The PDK used here is ASAP7 with modified .lib files: the timing, capacitance and power values were changed, while the .lef, .gds and wire RC files are unchanged. All results below are for the modified .lib, and differ from what the original PDK gives.

<file path="src/rtl/reg_write_arbiter_pkg.sv">
// reg_write_arbiter_pkg: shared widths and grant encoding for the register-file write arbiter
package reg_write_arbiter_pkg;
  localparam int N_DEF = 16;
  localparam int M_DEF = 3;
  typedef enum logic {
    REQ_ALU = 1'b0,
    REQ_LD  = 1'b1
  } req_e;
endpackage

</file>
<file path="src/rtl/reg_write_arbiter_rf_scoreboard.sv">
// rf_scoreboard: pending-write bit per register with set-wins-over-clear and sticky WAW detection
module rf_scoreboard
  import reg_write_arbiter_pkg::*;
#(
  parameter int M = M_DEF
) (
  input  logic            Clock,
  input  logic            Reset,
  input  logic            set_en,
  input  logic [M-1:0]    set_ad,
  input  logic            clr_en,
  input  logic [M-1:0]    clr_ad,
  input  logic [M-1:0]    chk_ad_1,
  input  logic [M-1:0]    chk_ad_2,
  output logic            hazard_1,
  output logic            hazard_2,
  output logic [2**M-1:0] pending,
  output logic            waw_err
);
  localparam int R = 2**M;
  logic [R-1:0] set_mask, clr_mask;
  logic         waw_hit;
  always_comb begin
    set_mask = set_en ? R'(1) << set_ad : '0;
    clr_mask = clr_en ? R'(1) << clr_ad : '0;
    waw_hit  = set_en && pending[set_ad] && !(clr_en && clr_ad == set_ad);
    hazard_1 = pending[chk_ad_1];
    hazard_2 = pending[chk_ad_2];
  end
  always_ff @(posedge Clock) begin
    if (!Reset) begin
      pending <= '0;
      waw_err <= 1'b0;
    end else begin
      pending <= (pending & ~clr_mask) | set_mask;
      waw_err <= waw_err | waw_hit;
    end
  end
endmodule

</file>
<file path="src/rtl/reg_write_arbiter.sv">
// reg_write_arbiter: round-robin ALU/load arbitration onto the single register-file write port
module reg_write_arbiter
  import reg_write_arbiter_pkg::*;
#(
  parameter int N = N_DEF,
  parameter int M = M_DEF
) (
  input  logic            Clock,
  input  logic            Reset,
  input  logic            alu_valid,
  output logic            alu_ready,
  input  logic [M-1:0]    alu_ad,
  input  logic [N-1:0]    alu_data,
  input  logic            ld_valid,
  output logic            ld_ready,
  input  logic [M-1:0]    ld_ad,
  input  logic [N-1:0]    ld_data,
  output logic            Reg_Write,
  output logic [M-1:0]    Reg_write_ad,
  output logic [N-1:0]    Reg_write_data,
  input  logic            iss_valid,
  input  logic [M-1:0]    iss_ad,
  input  logic [M-1:0]    chk_ad_1,
  input  logic [M-1:0]    chk_ad_2,
  output logic            hazard_1,
  output logic            hazard_2,
  output logic [2**M-1:0] pending,
  output logic            waw_err
);
  req_e last_grant;
  logic accept;
  // a lone requester always wins; on a tie the side that did not win last goes
  always_comb begin
    alu_ready = Reset && alu_valid && (!ld_valid || last_grant == REQ_LD);
    ld_ready  = Reset && ld_valid && (!alu_valid || last_grant == REQ_ALU);
    accept    = alu_ready || ld_ready;
  end
  always_ff @(posedge Clock) begin
    if (!Reset) begin
      last_grant     <= REQ_LD;
      Reg_Write      <= 1'b0;
      Reg_write_ad   <= '0;
      Reg_write_data <= '0;
    end else begin
      Reg_Write <= accept;
      if (accept) begin
        last_grant     <= ld_ready ? REQ_LD : REQ_ALU;
        Reg_write_ad   <= ld_ready ? ld_ad : alu_ad;
        Reg_write_data <= ld_ready ? ld_data : alu_data;
      end
    end
  end
  rf_scoreboard #(.M(M)) u_sb (
    .Clock    (Clock),
    .Reset    (Reset),
    .set_en   (iss_valid),
    .set_ad   (iss_ad),
    .clr_en   (Reg_Write),
    .clr_ad   (Reg_write_ad),
    .chk_ad_1 (chk_ad_1),
    .chk_ad_2 (chk_ad_2),
    .hazard_1 (hazard_1),
    .hazard_2 (hazard_2),
    .pending  (pending),
    .waw_err  (waw_err)
  );
endmodule

</file>
<file path="config.mk">
export PLATFORM = asap7
export DESIGN_NAME = reg_write_arbiter
export DESIGN_NICKNAME = d
export VERILOG_FILES = /design/src/rtl/reg_write_arbiter_pkg.sv /design/src/rtl/reg_write_arbiter_rf_scoreboard.sv /design/src/rtl/reg_write_arbiter.sv
export SDC_FILE = /design/constraint.sdc
export NUM_CORES = 1
export LEC_CHECK = 0
export BUFFER_PORTS_ARGS = -buffer_cell BUFx4_ASAP7_75t_R
export CORE_MARGIN = 1
export CORE_UTILIZATION = 55
export CORNER = WC
export CTS_BUF_LIST = BUFx2_ASAP7_75t_R BUFx4_ASAP7_75t_R BUFx8_ASAP7_75t_R
export CTS_CLUSTER_SIZE = 28
export DETAILED_ROUTE_END_ITERATION = 10
export PLACE_DENSITY = 0.88
export SYNTH_ARGS = -nofsm -noshare
export SYNTH_HDL_FRONTEND = slang
export SYNTH_HIERARCHICAL = 1
export SYNTH_MINIMUM_KEEP_SIZE = 0
export SYNTH_SLANG_ARGS = --single-unit
export WC_NLDM_LIB_FILES = /design/modified/asap7sc7p5t_AO_RVT_SS_nldm_211120.lib /design/modified/asap7sc7p5t_INVBUF_RVT_SS_nldm_220122.lib /design/modified/asap7sc7p5t_OA_RVT_SS_nldm_211120.lib /design/modified/asap7sc7p5t_SIMPLE_RVT_SS_nldm_211120.lib /design/modified/asap7sc7p5t_SEQ_RVT_SS_nldm_220123.lib
</file>
<file path="constraint.sdc">
# times in ps, capacitances in fF
create_clock -name Clock -period 500 [get_ports Clock]
set_input_delay 100 -clock Clock [delete_from_list [all_inputs] [get_ports Clock]]
set_output_delay 100 -clock Clock [all_outputs]
set_load 0.5 [all_outputs]
</file>
<file path="asap7_excerpts/config.mk">
# Excerpt of asap7/config.mk
# The design's config.mk overrides what is set with ?=.
export DONT_USE_CELLS          = *x1p*_ASAP7* *xp*_ASAP7*
export DONT_USE_CELLS          += SDF* ICG*
export MIN_ROUTING_LAYER       ?= M2
export MIN_CLK_ROUTING_LAYER   ?= M4
export MAX_ROUTING_LAYER       ?= M7
</file>
<file path="asap7_excerpts/tech.lef">
# Excerpt of asap7/lef/asap7_tech_1x_201209.lef
LAYER M2
  TYPE ROUTING ;
  DIRECTION HORIZONTAL ;
  WIDTH 0.018 ;
  PITCH 0.045 0.036 ;
END M2
LAYER M3
  TYPE ROUTING ;
  DIRECTION VERTICAL ;
  PITCH 0.036 ;
  WIDTH 0.018 ;
END M3
LAYER M4
  TYPE ROUTING ;
  DIRECTION HORIZONTAL ;
  PITCH 0.048 ;
  WIDTH 0.024 ;
END M4
LAYER M5
  TYPE ROUTING ;
  DIRECTION VERTICAL ;
  PITCH 0.048 ;
  WIDTH 0.024 ;
END M5
LAYER M6
  TYPE ROUTING ;
  DIRECTION HORIZONTAL ;
  PITCH 0.064 ;
  WIDTH 0.032 ;
END M6
LAYER M7
  TYPE ROUTING ;
  DIRECTION VERTICAL ;
  PITCH 0.064 ;
  WIDTH 0.032 ;
  TYPE ROUTING ;
  DIRECTION VERTICAL ;
END M7
# Excerpt of asap7/lef/asap7sc7p5t_28_R_1x_220121a.lef
SITE asap7sc7p5t
  CLASS CORE ;
  SIZE 0.054 BY 0.270 ;
END asap7sc7p5t
</file>
<file path="asap7_excerpts/setRC.tcl">
# Excerpt of asap7/setRC.tcl
# Resistance in kohm and capacitance in fF, per um of wire. Final timing uses extracted values instead.
set_layer_rc -layer M2 -resistance 4.62311E-02 -capacitance 1.84542E-01
set_layer_rc -layer M3 -resistance 3.63251E-02 -capacitance 1.53955E-01
set_layer_rc -layer M4 -resistance 2.03083E-02 -capacitance 1.89434E-01
set_layer_rc -layer M5 -resistance 1.93005E-02 -capacitance 1.71593E-01
set_layer_rc -layer M6 -resistance 1.18619E-02 -capacitance 1.76146E-01
set_layer_rc -layer M7 -resistance 1.25311E-02 -capacitance 1.47030E-01
set_wire_rc -signal -resistance 3.23151E-02 -capacitance 1.73323E-01
set_wire_rc -clock -resistance 5.13971E-02 -capacitance 1.44549E-01
</file>
<file path="asap7_excerpts/modified/cells.lib">
/* Modified .lib (not the original ASAP7 values) */
/* Excerpt of the modified library that the flow read. It holds, for a selection of cell families,
   the type with the most instances after synthesis. It also covers part of the worst setup path
   after synthesis. Delay tables are given for some arcs of that path, cut to the rows and columns
   near its slews and loads. Where several tables fit an arc's edges, the slowest sets its delay;
   tables that set no delay on this path are left out. The other tables are samples, cut to their
   first index points. Units and nominal conditions, the same in each file, are given once. Other
   cells, attributes and tables are omitted. */
/* /design/modified/asap7sc7p5t_AO_RVT_SS_nldm_211120.lib (modified) */
library (asap7sc7p5t_AO_RVT_SS_nldm_211120) {
  delay_model : table_lookup;
  capacitive_load_unit (1,ff);
  leakage_power_unit : "1pW";
  time_unit : "1ps";
  voltage_unit : "1V";
  nom_voltage : 0.63;
  lu_table_template (delay_template_7x7_x1) {
    variable_1 : input_net_transition;
    variable_2 : total_output_net_capacitance;
  }
  cell (AO221x2_ASAP7_75t_R) {
    area : 0.16038;
    leakage_power () {
      value : 2643.18;
    }
    pin (Y) {
      direction : output;
      function : "(A1 * A2) + (B1 * B2) + (C)";
      timing () {
        related_pin : "A1";
        timing_sense : positive_unate;
        timing_type : combinational;
        cell_rise (delay_template_7x7_x1) {
          index_1 ("5, 10, 20");
          index_2 ("1.44, 2.88");
          values ( \
            "31.2871, 36.1373", \
            "32.3502, 37.1871", \
            "34.5737, 39.4074" \
          );
        }
      }
    }
    pin (A1) {
      direction : input;
      capacitance : 0.427758;
    }
    pin (A2) {
      direction : input;
      capacitance : 0.39648;
    }
    pin (B1) {
      direction : input;
      capacitance : 0.473894;
    }
    pin (B2) {
      direction : input;
      capacitance : 0.441576;
    }
    pin (C) {
      direction : input;
      capacitance : 0.438856;
    }
  }
}
/* /design/modified/asap7sc7p5t_INVBUF_RVT_SS_nldm_220122.lib (modified) */
library (asap7sc7p5t_INVBUF_RVT_SS_nldm_211120) {
  lu_table_template (delay_template_7x7_x1) {
    variable_1 : input_net_transition;
    variable_2 : total_output_net_capacitance;
  }
  cell (BUFx2_ASAP7_75t_R) {
    area : 0.0729;
    leakage_power () {
      value : 3413.48;
    }
    pin (Y) {
      direction : output;
      function : "A";
      timing () {
        related_pin : "A";
        timing_sense : positive_unate;
        timing_type : combinational;
        cell_rise (delay_template_7x7_x1) {
          index_1 ("5, 10");
          index_2 ("2.88, 5.76, 11.52");
          values ( \
            "28.5166, 37.7908, 55.7255", \
            "30.3606, 39.5393, 57.5525" \
          );
        }
      }
    }
    pin (A) {
      direction : input;
      capacitance : 0.420395;
    }
  }
  cell (INVx1_ASAP7_75t_R) {
    area : 0.04374;
    leakage_power () {
      value : 876.876;
    }
    pin (Y) {
      direction : output;
      function : "!A";
      timing () {
        related_pin : "A";
        timing_sense : negative_unate;
        timing_type : combinational;
        cell_rise (delay_template_7x7_x1) {
          index_1 ("5, 10, 20");
          index_2 ("0.72, 1.44");
          values ( \
            "11.5258, 16.963", \
            "13.5784, 19.0531", \
            "17.6436, 23.2334" \
          );
        }
      }
    }
    pin (A) {
      direction : input;
      capacitance : 0.491951;
    }
  }
}
/* /design/modified/asap7sc7p5t_OA_RVT_SS_nldm_211120.lib (modified) */
library (asap7sc7p5t_OA_RVT_SS_nldm_211120) {
  lu_table_template (delay_template_7x7_x1) {
    variable_1 : input_net_transition;
    variable_2 : total_output_net_capacitance;
  }
  power_lut_template (power_template_7x7_x1) {
    variable_1 : input_transition_time;
    variable_2 : total_output_net_capacitance;
  }
  cell (OA211x2_ASAP7_75t_R) {
    area : 0.11664;
    leakage_power () {
      value : 2783.45;
    }
    pin (Y) {
      direction : output;
      function : "(A1 * B * C) + (A2 * B * C)";
      timing () {
        related_pin : "C";
        timing_sense : positive_unate;
        timing_type : combinational;
        when : "(A1 * A2 * B)";
        cell_fall (delay_template_7x7_x1) {
          index_1 ("5, 10, 20");
          index_2 ("1.44, 2.88");
          values ( \
            "56.9668, 63.4707", \
            "58.5959, 65.066", \
            "62.0635, 68.5443" \
          );
        }
      }
      internal_power () {
        related_pin : "C";
        when : "(!A1 * A2 * B)";
        rise_power (power_template_7x7_x1) {
          index_1 ("5, 10");
          index_2 ("1.44, 2.88");
          values ( \
            "0.173045, 0.17758", \
            "0.172231, 0.176779" \
          );
        }
      }
    }
    pin (A1) {
      direction : input;
      capacitance : 0.402741;
    }
    pin (A2) {
      direction : input;
      capacitance : 0.428449;
    }
    pin (B) {
      direction : input;
      capacitance : 0.324798;
    }
    pin (C) {
      direction : input;
      capacitance : 0.333889;
    }
  }
}
/* /design/modified/asap7sc7p5t_SIMPLE_RVT_SS_nldm_211120.lib (modified) */
library (asap7sc7p5t_SIMPLE_RVT_SS_nldm_211120) {
  lu_table_template (delay_template_7x7_x1) {
    variable_1 : input_net_transition;
    variable_2 : total_output_net_capacitance;
  }
  power_lut_template (power_template_7x7_x1) {
    variable_1 : input_transition_time;
    variable_2 : total_output_net_capacitance;
  }
  cell (AND2x2_ASAP7_75t_R) {
    area : 0.08748;
    pin (Y) {
      direction : output;
      function : "(A * B)";
      timing () {
        related_pin : "A";
        timing_sense : positive_unate;
        timing_type : combinational;
        cell_fall (delay_template_7x7_x1) {
          index_1 ("10, 20, 40");
          index_2 ("1.44, 2.88, 5.76");
          values ( \
            "19.4436, 22.3827, 27.3537", \
            "21.6402, 24.5862, 29.5579", \
            "26.2331, 29.168, 34.1593" \
          );
        }
      }
    }
    pin (A) {
      direction : input;
      capacitance : 0.371422;
    }
    pin (B) {
      direction : input;
      capacitance : 0.407022;
    }
  }
  cell (AND3x1_ASAP7_75t_R) {
    area : 0.08748;
    leakage_power () {
      value : 3030.68;
    }
    pin (Y) {
      direction : output;
      function : "(A * B * C)";
      internal_power () {
        related_pin : "C";
        rise_power (power_template_7x7_x1) {
          index_1 ("5, 10, 20");
          index_2 ("0.72, 1.44");
          values ( \
            "0.0670399, 0.0695312", \
            "0.06544, 0.0678759", \
            "0.0632114, 0.0654931" \
          );
        }
      }
    }
    pin (A) {
      direction : input;
      capacitance : 0.455394;
    }
    pin (B) {
      direction : input;
      capacitance : 0.42424;
    }
    pin (C) {
      direction : input;
      capacitance : 0.423585;
    }
  }
  cell (NAND2x1_ASAP7_75t_R) {
    area : 0.08748;
    leakage_power () {
      value : 1846.02;
    }
    pin (Y) {
      direction : output;
      function : "(!A) + (!B)";
      timing () {
        related_pin : "B";
        timing_sense : negative_unate;
        timing_type : combinational;
        cell_fall (delay_template_7x7_x1) {
          index_1 ("20, 40, 80");
          index_2 ("0.72, 1.44");
          values ( \
            "9.69313, 12.2981", \
            "12.5118, 16.0889", \
            "16.016, 20.9229" \
          );
        }
      }
    }
    pin (A) {
      direction : input;
      capacitance : 0.971144;
    }
    pin (B) {
      direction : input;
      capacitance : 0.970666;
    }
  }
  cell (NOR2x2_ASAP7_75t_R) {
    area : 0.1458;
    leakage_power () {
      value : 5247.82;
    }
    pin (Y) {
      direction : output;
      function : "(!A * !B)";
      timing () {
        related_pin : "A";
        timing_sense : negative_unate;
        timing_type : combinational;
        cell_rise (delay_template_7x7_x1) {
          index_1 ("5, 10, 20");
          index_2 ("1.44, 2.88");
          values ( \
            "11.7406, 15.7126", \
            "13.1055, 17.1051", \
            "15.4629, 19.4882" \
          );
        }
      }
    }
    pin (A) {
      direction : input;
      capacitance : 1.71962;
    }
    pin (B) {
      direction : input;
      capacitance : 1.83086;
    }
  }
  cell (OR3x1_ASAP7_75t_R) {
    area : 0.08748;
    leakage_power () {
      value : 2379.45;
    }
    pin (Y) {
      direction : output;
      function : "(A) + (B) + (C)";
      timing () {
        related_pin : "C";
        timing_sense : positive_unate;
        timing_type : combinational;
        cell_fall (delay_template_7x7_x1) {
          index_1 ("20, 40");
          index_2 ("0.72, 1.44");
          values ( \
            "40.735, 45.5935", \
            "43.9661, 48.8188" \
          );
        }
      }
    }
    pin (A) {
      direction : input;
      capacitance : 0.554671;
    }
    pin (B) {
      direction : input;
      capacitance : 0.516012;
    }
    pin (C) {
      direction : input;
      capacitance : 0.516538;
    }
  }
  cell (XOR2x2_ASAP7_75t_R) {
    area : 0.16038;
    leakage_power () {
      value : 8031.33;
    }
    pin (Y) {
      direction : output;
      function : "(A * !B) + (!A * B)";
      timing () {
        related_pin : "A";
        timing_sense : positive_unate;
        timing_type : combinational;
        when : "!B";
        cell_rise (delay_template_7x7_x1) {
          index_1 ("5, 10, 20");
          index_2 ("1.44, 2.88, 5.76");
          values ( \
            "19.7619, 23.4146, 29.7082", \
            "20.6333, 24.2782, 30.5673", \
            "22.1344, 25.7791, 32.0581" \
          );
        }
      }
    }
    pin (A) {
      direction : input;
      capacitance : 0.813365;
    }
    pin (B) {
      direction : input;
      capacitance : 0.86511;
    }
  }
}
/* /design/modified/asap7sc7p5t_SEQ_RVT_SS_nldm_220123.lib (modified) */
library (asap7sc7p5t_SEQ_RVT_SS_nldm_220123) {
  lu_table_template (delay_template_7x7) {
    variable_1 : input_net_transition;
    variable_2 : total_output_net_capacitance;
  }
  power_lut_template (passive_power_template_7x1) {
    variable_1 : input_transition_time;
  }
  cell (DFFHQNx1_ASAP7_75t_R) {
    area : 0.2916;
    leakage_power () {
      value : 5824.24;
    }
    pin (QN) {
      direction : output;
      function : "IQN";
      timing () {
        related_pin : "CLK";
        timing_sense : non_unate;
        timing_type : rising_edge;
        cell_rise (delay_template_7x7) {
          index_1 ("5, 10, 20");
          index_2 ("0.72, 1.44");
          values ( \
            "63.382, 70.4119", \
            "65.0445, 72.0696", \
            "68.4302, 75.4509" \
          );
        }
      }
    }
    pin (CLK) {
      direction : input;
      capacitance : 0.482369;
      internal_power () {
        when : "(!D * !QN)";
        fall_power (passive_power_template_7x1) {
          index_1 ("5, 10, 20");
          values ( \
            "0.347503, 0.345883, 0.342729" \
          );
        }
      }
    }
    pin (D) {
      direction : input;
      capacitance : 0.566704;
    }
    ff (IQN,IQNN) {
      clocked_on : "CLK";
      next_state : "!D";
    }
  }
}
</file>
# results with the modified .lib
; Word level (Yosys, flattened, before mapping)
; Index checks and enable logic that the tools add are counted.
[word_totals]
reg_bits = 30
input_bits = 52
output_inout_bits = 33
[classes]
n_lt_le_gt_ge = 3
n_eq_ne = 1
n_shift = 2
mux = 11
bitwise = 5
reduce_logical = 13
[ops]
columns = cell, count
row1 = $mux W16, 1
row2 = $mux W8, 2
row3 = $shl A1 B3 Y8 const A, 2
row4 = $lt A3 B4 Y1 const B, 3
row5 = $bmux W1 S3, 3
row6 = $and A8 B8 Y8, 1
row7 = $not A8 Y8, 1
row8 = $or A8 B8 Y8, 1
row9 = $logic_and A1 B1 Y1, 7
row10 = $mux W1, 4
row11 = $eq A3 B3 Y1, 1
row12 = $logic_not A1 Y1, 3
row13 = $logic_or A1 B1 Y1, 3
row14 = $mux W3, 1
row15 = $not A1 Y1, 1
row16 = $or A1 B1 Y1, 1

; Depth between registers and ports, before layout
[depth]
word_depth = 5
mapped_depth = 7

; By module
; The synthesis kept the hierarchy.
[by_module_without_submodules]
columns = module, n_inst, cells_per_inst, area_each_um2, seq_area_each_um2
row1 = reg_write_arbiter, 1, 122, 16.038, 6.124
row2 = rf_scoreboard, 1, 105, 11.372, 2.624

; Worst setup path after synthesis
; No wires, ideal clock.
[synth_path]
path_kind = input-to-output
startpoint = in chk_ad_1[1]
endpoint = out hazard_1
arrival_time_ps = 258.0
path_slack_ps = 142.0
stages = 5
path_buffers = 1
path_cell_list = BUFx2 NAND2x1 OA211x2 OR3x1 AND2x2
[synth_between]
elab_chain_len = 2
[synth_rtl]
columns = item, line
row1 = start: declaration, reg_write_arbiter.sv:23  ; input logic [M-1:0] chk_ad_1,
row2 = $bmux W1 S3, reg_write_arbiter_rf_scoreboard.sv:27  ; hazard_1 = pending[chk_ad_1];
row3 = $mux W1 (not written as such), reg_write_arbiter_rf_scoreboard.sv:27
row4 = end: declaration, reg_write_arbiter.sv:25  ; output logic hazard_1,
; No other way between the ends. The select of a mux whose other input is x is not followed.

; Worst setup path after layout
[layout_path]
startpoint = reg u_sb.pending[7]
endpoint = out hazard_2
[layout_between]
elab_chain_len = 2
[layout_rtl]
columns = item, line
row1 = start: declaration, reg_write_arbiter_rf_scoreboard.sv:17  ; output logic [2**M-1:0] pending,
row2 = start signal: assignment, reg_write_arbiter_rf_scoreboard.sv:35  ; pending <= (pending & ~clr_mask) | set_mask;
row3 = $bmux W1 S3, reg_write_arbiter_rf_scoreboard.sv:28  ; hazard_2 = pending[chk_ad_2];
row4 = $mux W1 (not written as such), reg_write_arbiter_rf_scoreboard.sv:28
row5 = end: declaration, reg_write_arbiter.sv:26  ; output logic hazard_2,
; No other way between the ends. The select of a mux whose other input is x is not followed.

; The excerpt's cells in the synthesized netlist
[synth_cell_usage]
columns = lib_cell, count, area_um2
row1 = INVx1, 40, 1.750
row2 = OA211x2, 31, 3.616
row3 = DFFHQNx1, 30, 8.748
row4 = AND3x1, 21, 1.837
row5 = NAND2x1, 14, 1.225
row6 = BUFx2, 14, 1.021
row7 = AND2x2, 13, 1.137
row8 = OR3x1, 11, 0.962
row9 = AO221x2, 10, 1.604
row10 = XOR2x2, 3, 0.481
row11 = NOR2x2, 1, 0.146
row12 = types not in the excerpt (15), 39, 4.884
row13 = all cells, 227, 27.410

; Cell delays on the worst setup path before layout
; No wires, ideal clock.
[synth_path_start]
path_kind = input-to-output
input_arrival_ps = 100.0
[synth_arcs]
columns = lib_cell, arc, edge_in_out, input_slew_ps, output_load_fF, cell_delay_ps, out_arrival_ps
row1 = BUFx2, A -> Y, rise -> rise, 0.0, 5.60, 35.5, 135.5
row2 = NAND2x1, B -> Y, rise -> fall, 43.4, 0.33, 10.8, 146.3
row3 = OA211x2, C -> Y, fall -> fall, 11.6, 0.52, 55.0, 201.3
row4 = OR3x1, C -> Y, fall -> fall, 20.4, 0.36, 38.4, 239.7
row5 = AND2x2, A -> Y, fall -> fall, 13.4, 0.50, 18.3, 258.0
[synth_path_end]
arrival_time_ps = 258.0
required_ps = 400.0
path_slack_ps = 142.0

# results with the modified .lib
==> run summary <==
### Status
* run status: completed

### Yosys
* dominant cells by area after synthesis: DFFHQNx1 (32%), OA211x2 (13%), AND3x1 (6.7%)
* share of the synthesized area in compound gates (AO/OA/AOI/OAI): 28.88%
* number of nets in the synthesized netlist: 279
* total of warnings raised by yosys: 33
* largest family of logic cells by synthesized area: compound AO/OA/AOI/OAI gates
* number of synthesized register bits: 30
* adder and majority gate portion of the synthesized area: 0%
* ys async rst share: 0%
* fraction of the mapped netlist area in simple logic gates: 22.02%
* post-synthesis instance area: 27.41 um2
* portion of the post-synthesis area used by sequential elements: 31.91%
* post-synth top area share: 31.91%
* cell taking the most area after synthesis: DFFHQNx1
* ys flop type: DFFHQNx1
* Synth Instances: 227
* area share of xor/xnor cells in the synthesized design: 1.755%
* commonest cells in the netlist: INVx1 (40), OA211x2 (31), DFFHQNx1 (30), AND3x1 (21)
* number of unique standard cell types used by synthesis: 26
* Post-Synthesis Mean Instance Area: 0.1207 um2
* library cell with the highest instance count after synthesis: INVx1

### Clock network
* insertion delay of the later-clocked pin in the worst-skew pair: 72 ps
* CTS tree: built
* Clock Tree Root: BUFx2
* total number of H-tree levels: 2
* clock slew seen by the registers of the worst setup and hold paths: 49 ps
* number of buffers inserted by hold repair at cts: 0
* # Post-CTS Setup Buffers: 0
* count of cells resized by post-cts repair: 0
* clock buffers created by TritonCTS: 5
* count of clock tree sinks: 30
* buffers from clock root to sink, at most: 2

### Floorplan
* core area: 47.39 um2
* die outline area: 82.07 um2
* Core Rows: 25
* die width: 9.059 um
* number of placed I/O pins: 85
* die span in y: 9.059 um
* effective utilization at floorplan: 57.85%

### Setup path
* data required time of the worst path: 400 ps
* Critical Path Start: u_sb/pending[7]
* arrival time at the worst endpoint: 347 ps
* r2r startpoint: last_grant
* crit start category: flip-flop
* category of the worst setup path capture point: primary output
* crit path kind: reg -> out
* top fanout value on the critical path: 5

### Placed design
* routability cong.: 0.5295
* DPL Wire Length: 482.8 um
* Post-Place Worst Slack: 104.6 ps
* IO buf count: 84

### Routing
* DRC violation count after routing: 0
* Wirelength per Cell: 1.782 um
* Routed M4 length: 99 um
* number of vias after detailed routing: 2352
* WL M3: 272 um
* via density per instance: 6.739
* final WL: 622 um
* post-route ant nets: 0
* Starting DRT DRC Count: 73
* Pre-antenna DRT Iters: 4
* M2 routed wirelength after detailed routing: 199 um

### Layout
* ANT cells: 0
* share of cells above drive strength 1: 52.84%
* number of nets in the final layout: 350
* fillers: 252
* area occupied by registers: 8.748 um2
* Multi-input gate area: 14.43 um2
* layout-stage area growth over the synthesis result: 31.12%

### Timing
* setup clock skew after layout: 6.758 ps
* max_slew headroom: 53.79%
* Setup violations, final: 0
* Pins Over Slew Limit: 0
* count of final hold-check violations: 0
* clock period minus final worst setup slack: 446.7 ps
* Hold Slack: 45.97 ps
* part of the cycle the worst path needs: 89.33%
* Post-Route Setup TNS: 0 ps
* final setup slack of the worst path: 53.34 ps
* f_max: 2.239 GHz
* slew of the pin with the lowest slew margin: 147.9 ps
* unrepaired setup endpoints after global routing: no

### Worst hold path
* startpoint of the most critical hold path: alu_valid
* path type of the worst min-delay path: in -> reg

### GRT
* maximum number of pins on one net before global-route repair: 33
* first-pass GRT wire length: 987 um
* global router's overall resource usage: 9.734%
* global route total overflow: 0
* via count of the first global-routing pass: 2262

### Power and ir drop
* static leakage: 0.8022 uW
* P per Cell Area: 3362 nW/um2
* Peak VDD IR: 1170 uV

### Job
* max_cap viols: 0

placed cells by master (no fill, tap or decap), types with 3 or more instances in the layout:
master / n
INVx1: 40
AO221x2: 10
AND3x1: 21
XOR2x2: 3
AO221x1: 9
AND2x2: 13
NAND2x1: 14
AO32x1: 8
OR4x1: 3
BUFx2: 5
BUFx4: 84
OA211x2: 31
BUFx3: 3
DFFHQNx1: 30
OR3x1: 11
layer usage:
layer	up-vias	track usage [%]	share of wire, %
M4	49	7.187	16
M7	-	0	0
M1	944	-	-
M2	1172	18.45	32
M5	0	4.978	8.0
M3	187	17.56	44
M6	0	0	0
cell families after synthesis:
family	Yosys count
buffers and inverters	65
AOI/OAI and AO/OA	62
DFF	30
and+or+nand+nor	67
xor gates and xnor gates	3
metrics by stage:
| step | instances | utilization, % | cell area [um2] | total power [uW] |
|---|---|---|---|---|
| floorplan | 227 | - | 27.41 | 76.64 |
| global placement | 341 | 74.58 | 35.34 | 91.59 |
| detailed placement | 341 | 74.58 | 35.34 | 92.03 |
| CTS | 349 | 75.85 | 35.94 | 121.4 |
| global route | 349 | 75.85 | 35.94 | 125.0 |
| finish | 349 | 75.85 | 35.94 | 120.8 |
flip-flops by register name (all words and copies together) (netlist names):
| name | cells |
|---|---|
| last_grant | 1 |
| Reg_Write | 1 |
| Reg_write_ad | 3 |
| u_sb/pending | 8 |
| Reg_write_data | 16 |
| u_sb/waw_err | 1 |
worst max-delay path, stage by stage (launching register included):
cell and delay (ps):
DFFHQNx1 112, NAND2x1 15, OA211x2 56, OR3x1 39
AND2x2 18, BUFx4 35
where the power goes:
part           leakage, uW  internal [uW]  switching, uW
combinational        0.633           25.9           14.9
clock               0.0129           9.27           21.2
sequential           0.156           46.8           1.94
total                0.802           82.0           38.0
area by class of cell:
class	count	share of cell area (%)
well taps	50	4.057
multi-input cells	132	40.16
clock inverters	3	0.6491
repair buffers	87	24.58
flip-flops and latches	30	24.34
clock buffers	5	1.014
inverters	42	5.193
final timing paths:
path / cells past startpoint / to / slack [ps]
max reg2reg: 3 / Reg_write_data[0] / 208
min: 2 / last_grant / 46
min reg2reg: 2 / u_sb/waw_err / 84
max: 5 / hazard_2 / 53
Note: power is estimated with default switching activity, not from simulation.
